--- config.mk ---
export PLATFORM = asap7
export DESIGN_NAME = pc_offload_ctrl
export DESIGN_NICKNAME = d
export VERILOG_FILES = /design/src/rtl/pc_offload_ctrl.sv
export SDC_FILE = /design/constraint.sdc
export NUM_CORES = 1
export LEC_CHECK = 0
export BUFFER_PORTS_ARGS = -buffer_cell BUFx2_ASAP7_75t_R
export CORE_UTILIZATION = 42
export CORNER = WC
export DETAILED_ROUTE_END_ITERATION = 10
export PLACE_DENSITY = 0.82
export SYNTH_ARGS = -nofsm -noshare
export SYNTH_HDL_FRONTEND = slang
export SYNTH_SLANG_ARGS = --single-unit
--- constraint.sdc ---
# times in ps, capacitances in fF
create_clock -name clk_i -period 680 [get_ports clk_i]
set_input_delay 68 -clock clk_i [delete_from_list [all_inputs] [get_ports clk_i]]
set_output_delay 68 -clock clk_i [all_outputs]
set_load 1 [all_outputs]
--- src/rtl/pc_offload_ctrl.sv ---
// pc_offload_ctrl
//   Next-PC sequencer that sits in front of the PC register. It normally
//   chooses between stall, branch target and sequential PC. When the fetch PC
//   equals TRIG_PC it freezes fetch, flushes the front end, starts the CGRA,
//   waits for it to finish and then redirects fetch to RESUME_PC.
//
//   Optional feature macro: PC_OFFLOAD_TIMEOUT_EN
//     defined   : a 16-bit WAIT watchdog aborts the offload after TIMEOUT
//                 WAIT cycles without completion and sets the sticky err_o.
//     undefined : WAIT waits for completion forever, err_o is tied low.
//
// Ports
//   clk_i          clock, rising edge
//   rst_i          synchronous active-high reset
//   pc_i           current PC (PC register output)
//   hazard_i       load-use hazard
//   branch_i       taken branch/jump resolved this cycle
//   branch_tgt_i   branch/jump target
//   cgra_ready_i   CGRA idle and able to accept a start
//   cgra_done_i    CGRA completion pulse
//   pc_next_o      next PC
//   pc_hold_o      hold the PC register
//   flush_o        flush IF/ID
//   cgra_start_o   registered one-cycle CGRA start pulse
//   offload_busy_o high in every state except RUN
//   offload_cnt_o  completed offloads, wraps 255 -> 0
//   err_o          sticky watchdog abort flag
module pc_offload_ctrl #(
    parameter logic [31:0] TRIG_PC   = 32'd200,
    parameter logic [31:0] RESUME_PC = 32'd248,
    parameter logic [15:0] TIMEOUT   = 16'd1024
) (
    input  logic        clk_i,
    input  logic        rst_i,
    input  logic [31:0] pc_i,
    input  logic        hazard_i,
    input  logic        branch_i,
    input  logic [31:0] branch_tgt_i,
    input  logic        cgra_ready_i,
    input  logic        cgra_done_i,
    output logic [31:0] pc_next_o,
    output logic        pc_hold_o,
    output logic        flush_o,
    output logic        cgra_start_o,
    output logic        offload_busy_o,
    output logic [7:0]  offload_cnt_o,
    output logic        err_o
);

    localparam logic [1:0] ST_RUN    = 2'd0;
    localparam logic [1:0] ST_REQ    = 2'd1;
    localparam logic [1:0] ST_WAIT   = 2'd2;
    localparam logic [1:0] ST_RESUME = 2'd3;

    logic [1:0] state_reg, state_next;
    logic       armed_reg, armed_next;
    logic       start_reg, start_next;
    logic [7:0] cnt_reg, cnt_next;
    logic       wd_expired;

    always_comb begin
        state_next = state_reg;
        armed_next = armed_reg;
        start_next = 1'b0;
        cnt_next   = cnt_reg;
        pc_next_o  = pc_i;
        pc_hold_o  = 1'b0;
        flush_o    = 1'b0;
        case (state_reg)
            ST_RUN: begin
                // Re-arm only once fetch has moved off the trigger PC, so a
                // resume landing on TRIG_PC cannot immediately retrigger.
                if (pc_i != TRIG_PC) begin
                    armed_next = 1'b1;
                end
                if (branch_i) begin
                    pc_next_o = branch_tgt_i;
                    flush_o   = 1'b1;
                end else if (hazard_i) begin
                    pc_hold_o = 1'b1;
                end else if (pc_i == TRIG_PC && armed_reg) begin
                    state_next = ST_REQ;
                    pc_hold_o  = 1'b1;
                    flush_o    = 1'b1;
                    armed_next = 1'b0;
                end else begin
                    pc_next_o = pc_i + 32'd4;
                end
            end
            ST_REQ: begin
                pc_hold_o = 1'b1;
                if (cgra_ready_i) begin
                    start_next = 1'b1;
                    state_next = ST_WAIT;
                end
            end
            ST_WAIT: begin
                pc_hold_o = 1'b1;
                // Completion wins over a simultaneous watchdog expiry.
                if (cgra_done_i) begin
                    state_next = ST_RESUME;
                    cnt_next   = cnt_reg + 8'd1;
                end else if (wd_expired) begin
                    state_next = ST_RESUME;
                end
            end
            default: begin
                pc_next_o  = RESUME_PC;
                flush_o    = 1'b1;
                state_next = ST_RUN;
            end
        endcase
    end

    always_ff @(posedge clk_i) begin
        if (rst_i) begin
            state_reg <= ST_RUN;
            armed_reg <= 1'b1;
            start_reg <= 1'b0;
            cnt_reg   <= 8'd0;
        end else begin
            state_reg <= state_next;
            armed_reg <= armed_next;
            start_reg <= start_next;
            cnt_reg   <= cnt_next;
        end
    end

`ifdef PC_OFFLOAD_TIMEOUT_EN
    logic [15:0] wd_reg;
    logic        err_reg;

    // Counter is zero on the first WAIT cycle, so expiry at TIMEOUT-1
    // leaves exactly TIMEOUT WAIT cycles before RESUME.
    assign wd_expired = (state_reg == ST_WAIT) && (wd_reg == TIMEOUT - 16'd1);

    always_ff @(posedge clk_i) begin
        if (rst_i) begin
            wd_reg  <= 16'd0;
            err_reg <= 1'b0;
        end else begin
            if (state_reg == ST_WAIT) begin
                wd_reg <= wd_reg + 16'd1;
            end else begin
                wd_reg <= 16'd0;
            end
            if (wd_expired && !cgra_done_i) begin
                err_reg <= 1'b1;
            end
        end
    end

    assign err_o = err_reg;
`else
    logic unused_timeout;
    assign unused_timeout = ^TIMEOUT;
    assign wd_expired     = 1'b0;
    assign err_o          = 1'b0;
`endif

    assign cgra_start_o   = start_reg;
    assign offload_cnt_o  = cnt_reg;
    assign offload_busy_o = (state_reg != ST_RUN);

endmodule

==> results of run 1 <==
cells in the mapped netlist, types with 9 or more instances:
library cell	number
INVx1	32
AND3x1	26
AO21x1	24
BUFx2	20
AND2x2	18
AND4x1	18
AO32x1	16
NAND2x1	15
OR3x1	13
DFFHQNx1	12
OA21x2	12
NOR2x1	9
OAI21x1	9
critical path, stage by stage, from the launching register on:
cell      delay [ps]
DFFHQNx1         113
AND2x2            74
NAND2x1          110
BUFx2             77
OAI21x1           18
AO32x1            53
BUFx2             32
metal layers:
metal  vias to the layer above  global-route usage  part of all wire
M1                        1326                   -                 -
M2                        1747               0.242              0.31
M3                         445               0.184              0.43
M4                          79              0.0382              0.19
M5                           0              0.0386             0.070
M6                           0                   0                 0
M7                           -                   0                 0
power breakdown:
| group | switching [mW] | total [mW] | internal [mW] |
|---|---|---|---|
| clock | 0.00588 | 0.0115 | 0.00560 |
| sequential | 0.000000000000615 | 0.0164 | 0.0163 |
| combinational | 0.0137 | 0.0295 | 0.0154 |
kinds of logic (layout without fill, tap and decap cells):
family,after synthesis,after routing,share of synthesized area
simple gates,127,127,0.392
flops,12,12,0.110
other cells,1,1,0.00137
buf+inv,58,155,0.110
xor+xnor,12,12,0.0622
compound gates,90,90,0.325
cell type report:
class	instances	area [um^2]
multi-input combinational	229	24.8
tie	1	0.0437
clock buffer	4	0.335
inverter	33	1.46
sequential	12	3.50
tap	62	1.81
timing repair buffer	118	8.60
fill	414	31.7
final timing paths:
path	slack (ps)	from	end
worst min-delay path	31	cgra_ready_i	cgra_start_o
worst min register to register	104	offload_cnt_o[5]	offload_cnt_o[5]
worst max-delay path	71	state_reg[0]	pc_next_o[26]
worst max register to register	184	state_reg[0]	offload_cnt_o[7]
metrics by stage:
step                      instances  area [um^2]
after CTS                       459         40.6
after global placement          455         40.2
after floorplan                 300         31.9
final                           459         40.6
after detailed placement        455         40.2
after global routing            459         40.6
==> impl_metrics.py, run 1 <==
metrics = {
    "outcome": {
        "status": "completed",
    },
    "logic_synthesis": {
        "seq_area_frac_synth": 0.110,
        "yosysTopAreaCell": "DFFHQNx1",
        "synthCells": 300,
        "synthesis.nets": 370,
        "avgSynthCellArea_um2": 0.106,
        "synthFlopType": "DFFHQNx1",
        "ys_types": 39,
        "yosysTopAreaCellShare": 0.110,
        "synth.area.top_cells": "DFFHQNx1, AND3x1, AO21x1",
        "synth_area_um2": 31.9,
        "async_flop_share": 0,
        "synth_warnings": 1,
        "synth_seq_cells": 12,
    },
    "sta": {
        "fin_crit_sh": 0.896,
        "grt_setup_unrepaired": "false",
        "fmax_ghz": 1.64,
        "max_slew_margin": 0.344,
        "worst_pin_slew_ps": 210,
        "finalCriticalPeriod_ps": 609,
        "fin_ws_ps": 70.9,
        "hold-worst-slack_ps": 31.0,
        "hold_violations": 0,
        "drv_slew": 0,
        "setup_tns_ps": 0,
        "setup_violations": 0,
        "fin_worst_skew_ps": 4.39,
    },
    "critical_path": {
        "path_max_fanout": 14,
        "cp.arrival_ps": 541,
        "crit_required_ps": 612,
        "reg2reg_depth": 5,
        "cp-start-kind": "register",
        "path_class": "register to primary output",
        "cp-end-kind": "primary output",
    },
    "grt": {
        "grt_usage": 0.103,
        "grt_max_degree": 24,
        "grt_pass1_vias": 3165,
        "grt-ovfl-total": 0,
        "grt_pass1_wl_um": 1510,
    },
    "die": {
        "die_w_um": 10.7,
        "rows": 31,
        "start_util": 0.441,
        "num_io_pins": 115,
        "die_h_um": 10.7,
        "die_area_um2": 115,
        "coreArea_um2": 72.3,
    },
    "clock_tree": {
        "clk_latency_ps": 62,
        "post_cts_resized": 0,
        "h-tree-depth": 1,
        "numCtsBuffers": 3,
        "clockRootBuffer": "BUFx2",
        "post-cts-setup-buffers": 0,
        "clk_pin_slew_ps": 38,
        "cts_tree": "done",
        "cts_sinks": 12,
        "hold_buffers": 0,
        "cts.path.max_buffers": 2,
    },
    "pwr": {
        "report.power.total_uw": 57.3,
        "p_leak_nw": 466,
        "ir_worst_vdd_uv": 441,
        "powerDensity_mw_per_mm2": 1410,
    },
    "detailed_routing": {
        "wirelength_um": 1000,
        "wl_m2_um": 316,
        "first_pass_iters": 4,
        "wl_per_cell_um": 2.19,
        "dr_wl_m4_um": 188,
        "drtIter0Drc": 112,
        "drc": 0,
        "via_per_inst": 7.84,
        "m3_length_um": 428,
        "vias": 3597,
        "ant_nets": 0,
    },
    "placement": {
        "place_ws_ps": 155,
        "portBuffers": 113,
        "gp_congestion": 0.592,
        "dp_hpwl_um": 792,
    },
    "final_layout": {
        "final_cell_mix": "BUFx2, INVx1, AND3x1",
        "fin_util": 0.561,
        "nets": 468,
        "area_delta_synth_final_pct": 27.3,
        "diodes": 0,
        "largest_reg_flops": 8,
        "drive_gt1_frac": 0.448,
        "final_common_cell": "BUFx2",
    },
    "flow_run": {
        "drv_cap": 0,
    },
    "worst_hold_path": {
        "min_path_cells": 2,
        "hp-class": "input pin to register",
    },
}
Note: power is estimated with default switching activity, not from simulation.
==> inputs of run 2 (changes only) <==
--- a/config.mk
+++ b/config.mk
@@ -9,6 +9,7 @@
 export CORE_UTILIZATION = 42
 export CORNER = WC
 export DETAILED_ROUTE_END_ITERATION = 10
+export MAX_ROUTING_LAYER = M5
 export PLACE_DENSITY = 0.82
 export SYNTH_ARGS = -nofsm -noshare
 export SYNTH_HDL_FRONTEND = slang
==> run 2 against run 1 <==
Sequential power about the same. Non-clock buffer count unchanged. Sequential share of layout area unchanged. Utilization unchanged.
==> impl_metrics.py, run 2 (same netlist as run 1, synthesis figures left out) <==
metrics = {
    "outcome": {
        "status": "completed",
    },
    "clock_tree": {
        "cts.path.max_buffers": 2,
        "cts_tree": "done",
        "clk_pin_slew_ps": 38,
        "h-tree-depth": 1,
        "clockRootBuffer": "BUFx2",
        "clk_latency_ps": 62,
        "post_cts_resized": 0,
        "post-cts-setup-buffers": 0,
        "numCtsBuffers": 3,
        "cts_sinks": 12,
        "hold_buffers": 0,
    },
    "placement": {
        "dp.cells": 455,
        "gp_congestion": 0.661,
        "place_ws_ps": 154,
        "portBuffers": 113,
        "placed_area_um2": 40.2,
        "dp_hpwl_um": 791,
    },
    "detailed_routing": {
        "dr_wl_m4_um": 155,
        "vias": 3602,
        "first_pass_iters": 4,
        "wl_per_cell_um": 2.19,
        "drc": 0,
        "via_per_inst": 7.85,
        "wirelength_um": 1010,
        "top_layer": "M5",
        "drtIter0Drc": 131,
        "m3_length_um": 421,
        "wl_m2_um": 354,
        "ant_nets": 0,
    },
    "critical_path": {
        "crit_path_frequent_cell": "BUFx2",
        "cp.arrival_ps": 540,
        "crit_chain": "AND2x2, NAND2x1, BUFx2, OAI21x1, AO32x1, BUFx2",
        "cpMaxStageDelayCell": "DFFHQNx1",
        "reg2reg_from": "state_reg[0]",
        "cp-end-kind": "primary output",
        "worstPathBufferInverterCount": 2,
        "path_depth": 6,
        "reg2reg_setup_slack_ps": 181,
        "path_max_fanout": 14,
        "cp-startpoint": "state_reg[0]",
        "path_class": "register to primary output",
        "reg2reg_to": "offload_cnt_o[7]",
        "cp-start-kind": "register",
        "crit_required_ps": 612,
        "reg2reg_depth": 5,
        "slowest_delay_ps": 112,
        "cp-endpoint": "pc_next_o[26]",
        "crit_family": "simple AND/OR/NAND/NOR gates",
    },
    "sta": {
        "worst_pin_slew_ps": 210,
        "fin_crit_sh": 0.894,
        "finalCriticalPeriod_ps": 608,
        "grt_setup_unrepaired": "false",
        "hold-worst-slack_ps": 31.3,
        "max_slew_margin": 0.342,
        "drv_slew": 0,
        "setup_tns_ps": 0,
        "setup_violations": 0,
        "fin_worst_skew_ps": 4.60,
        "fmax_ghz": 1.64,
        "fin_ws_ps": 72.0,
        "hold_violations": 0,
    },
    "final_layout": {
        "final_area_um2": 40.6,
        "area_delta_synth_final_pct": 27.3,
        "drive_gt1_frac": 0.448,
        "final_common_cell": "BUFx2",
        "largest_reg_flops": 8,
        "fin_util": 0.561,
        "final_cell_mix": "BUFx2, INVx1, AND3x1",
        "final_cells": 459,
        "fillCellCount": 414,
        "diodes": 0,
        "nets": 468,
    },
    "pwr": {
        "ir_worst_vdd_uv": 489,
        "powerDensity_mw_per_mm2": 1410,
        "report.power.total_uw": 57.3,
        "p_leak_nw": 466,
    },
    "grt": {
        "grt_pass1_wl_um": 1510,
        "grt_max_degree": 24,
        "grt_pass1_vias": 3166,
        "grt-ovfl-total": 0,
        "grt_usage": 0.133,
    },
    "worst_hold_path": {
        "worstHoldStart": "cgra_ready_i",
        "hp-class": "input pin to register",
        "min_path_cells": 2,
    },
    "die": {
        "rows": 31,
        "die_w_um": 10.7,
        "die_area_um2": 115,
        "num_io_pins": 115,
        "start_util": 0.441,
        "die_h_um": 10.7,
        "coreArea_um2": 72.3,
    },
    "flow_run": {
        "drv_cap": 0,
    },
}
## run 2: cell counts in the layout (fill, tap and decap cells not counted)
No cell type changed its count.
## run 2: layout make-up
class,count,area (um^2),area share
inverters,33,1.46,0.0359
multi-input cells,229,24.8,0.612
well taps,62,1.81,0.0446
repair buffers,118,8.60,0.212
clock buffers,4,0.335,0.00826
flip-flops and latches,12,3.50,0.0862
tie cells,1,0.0437,0.00108
## run 2: how the worst min path moves through the flow
stage                       endpoint  slack [ps]
finish                  cgra_start_o          31
global route            cgra_start_o          28
global placement    offload_cnt_o[5]         103
floorplan               cgra_start_o          71
detailed placement  offload_cnt_o[5]         103
CTS                     cgra_start_o          31
## run 2: layer usage
layer | global-route usage | up-vias
M7 | - | -
M6 | - | 0
M5 | 0.0435 | 0
M4 | 0.0249 | 73
M3 | 0.182 | 374
M2 | 0.249 | 1829
M1 | - | 1326
## run 2: report_power, final
| part | switching [mW] | total, mW | internal (mW) | leakage, nW |
|---|---|---|---|---|
| registers | 0.000000000000597 | 0.0164 | 0.0164 | 30.8 |
| clock network | 0.00575 | 0.0114 | 0.00560 | 4.71 |
| logic | 0.0138 | 0.0296 | 0.0154 | 430 |
==> inputs of run 3 (changes only) <==
--- a/config.mk
+++ b/config.mk
@@ -6,11 +6,13 @@
 export NUM_CORES = 1
 export LEC_CHECK = 0
 export BUFFER_PORTS_ARGS = -buffer_cell BUFx2_ASAP7_75t_R
-export CORE_UTILIZATION = 42
+export CELL_PAD_IN_SITES_DETAIL_PLACEMENT = 0
+export CELL_PAD_IN_SITES_GLOBAL_PLACEMENT = 1
+export CORE_UTILIZATION = 38
 export CORNER = WC
 export DETAILED_ROUTE_END_ITERATION = 10
 export MAX_ROUTING_LAYER = M5
-export PLACE_DENSITY = 0.82
+export PLACE_DENSITY = 0.95
 export SYNTH_ARGS = -nofsm -noshare
 export SYNTH_HDL_FRONTEND = slang
 export SYNTH_SLANG_ARGS = --single-unit
==> run 3 against run 2 <==
Cell area grew 0.29%. First-iteration DRC count is 4.6% higher. Clock power barely moved. Utilization down 6.1 points. Die area is 8.5% higher. Maximum frequency is 1.1% higher. Largest cell class unchanged.
==> impl_metrics.py, run 3 (same netlist as run 1, synthesis figures left out) <==
metrics = {
    "die": {
        "rows": 33,
        "coreArea_um2": 81.3,
        "die_area_um2": 125,
        "num_io_pins": 115,
        "die_w_um": 11.2,
        "start_util": 0.392,
        "die_h_um": 11.2,
    },
    "sta": {
        "setup_violations": 0,
        "drv_slew": 0,
        "fin_worst_skew_ps": 2.81,
        "worst_pin_slew_ps": 210,
        "fin_crit_sh": 0.885,
        "fmax_ghz": 1.66,
        "hold_violations": 0,
        "max_slew_margin": 0.344,
        "setup_tns_ps": 0,
        "finalCriticalPeriod_ps": 601,
        "grt_setup_unrepaired": "false",
        "fin_ws_ps": 78.5,
    },
    "worst_hold_path": {
        "worstHoldStart": "cgra_ready_i",
        "hp-class": "input pin to register",
    },
    "clock_tree": {
        "h-tree-depth": 1,
        "numCtsBuffers": 3,
        "hold_buffers": 0,
        "clockRootBuffer": "BUFx2",
        "cts_tree": "done",
        "cts.path.max_buffers": 2,
        "post-cts-setup-buffers": 0,
        "post_cts_resized": 0,
        "clk_latency_ps": 61,
        "cts_sinks": 12,
        "clk_pin_slew_ps": 37,
    },
    "detailed_routing": {
        "first_pass_iters": 4,
        "wl_m2_um": 364,
        "wl_per_cell_um": 2.18,
        "vias": 3500,
        "wirelength_um": 1010,
        "drc": 0,
        "ant_nets": 0,
        "m3_length_um": 442,
        "dr_wl_m4_um": 127,
        "drtIter0Drc": 137,
        "via_per_inst": 7.56,
    },
    "critical_path": {
        "worstPathBufferInverterCount": 1,
        "crit_family": "simple AND/OR/NAND/NOR gates",
        "path_class": "register to primary output",
        "reg2reg_from": "state_reg[1]",
        "cpMaxStageDelayCell": "DFFHQNx1",
        "cp-start-kind": "register",
        "cp-end-kind": "primary output",
        "crit_chain": "AND2x2, NAND2x1, NOR2x1, OA21x2, AO21x1, BUFx2",
        "path_max_fanout": 14,
        "crit_required_ps": 612,
        "cp-startpoint": "state_reg[1]",
        "slowest_delay_ps": 113,
        "cp.arrival_ps": 533,
    },
    "pwr": {
        "power.internal_uw": 37.3,
        "ir_worst_vdd_uv": 367,
        "p_leak_nw": 466,
        "clkPwrFrac": 0.201,
        "report.power.total_uw": 57.3,
        "p_comb_frac": 0.513,
        "swShare": 0.341,
        "powerDensity_mw_per_mm2": 1410,
        "p_seq_frac": 0.286,
        "netSwitchingPower_uw": 19.5,
    },
    "final_layout": {
        "diodes": 0,
        "final_cell_mix": "BUFx2, INVx1, AND3x1",
        "nets": 468,
        "final_area_um2": 40.7,
        "area_delta_synth_final_pct": 27.7,
        "drive_gt1_frac": 0.448,
        "largest_reg_flops": 8,
        "final_common_cell": "BUFx2",
    },
    "grt": {
        "grt-ovfl-total": 0,
        "grt_usage": 0.124,
        "grt_max_degree": 24,
        "grt_pass1_wl_um": 1550,
        "grt_pass1_vias": 3242,
    },
    "placement": {
        "portBuffers": 113,
        "dp_hpwl_um": 812,
        "place_ws_ps": 159,
        "gp_congestion": 0.655,
        "placed_area_um2": 40.4,
    },
    "outcome": {
        "status": "completed",
    },
    "flow_run": {
        "drv_cap": 0,
    },
}
-- run 3: power groups by stage --
stage          clock (mW)  combinational [mW]  sequential, mW
2_1_floorplan           0              0.0161          0.0171
3_3_place_gp            0              0.0291          0.0171
3_5_place_dp            0              0.0293          0.0171
4_1_cts            0.0113              0.0294          0.0164
5_1_grt            0.0119              0.0308          0.0164
6_report           0.0115              0.0294          0.0164
-- run 3: per-stage QoR --
stage / std cells / hold slack [ps] / utilization
detailed placement: 459 / 102 / 0.496
global placement: 459 / 102 / 0.496
global route: 463 / 31.8 / 0.500
CTS: 463 / 32.7 / 0.500
finish: 463 / 32.1 / 0.500
floorplan: 300 / 70.9 / -
-- run 3: routing by layer --
layer | track usage | part of all wire | vias to the layer above
M1 | - | - | 1327
M2 | 0.224 | 0.36 | 1794
M3 | 0.173 | 0.44 | 307
M4 | 0.0271 | 0.13 | 72
M5 | 0.0407 | 0.076 | 0
M6 | - | 0 | 0
M7 | - | 0 | -
-- run 3: worst paths after layout --
| path | end | slack, ps | cells after the start |
|---|---|---|---|
| setup / recovery | pc_next_o[8] | 79 | 6 |
| hold / removal | cgra_start_o | 32 | 2 |
| setup reg to reg | offload_cnt_o[7] | 200 | 5 |
| hold reg to reg | offload_cnt_o[5] | 103 | 2 |
-- run 3: final cells by class --
| class | instances | area (um^2) |
|---|---|---|
| well taps | 66 | 1.92 |
| tie cells | 1 | 0.0437 |
| inverters | 33 | 1.46 |
| flip-flops and latches | 12 | 3.50 |
| multi-input cells | 229 | 24.8 |
| clock buffers | 4 | 0.335 |
| fillers | 494 | 40.6 |
| repair buffers | 118 | 8.60 |
-- run 3: worst register-to-register path: stages (launching register included) --
cell and delay (ps):
DFFHQNx1 113, BUFx2 70, OR5x1 101, OR5x1 106, OAI21x1 28, AND3x2 44
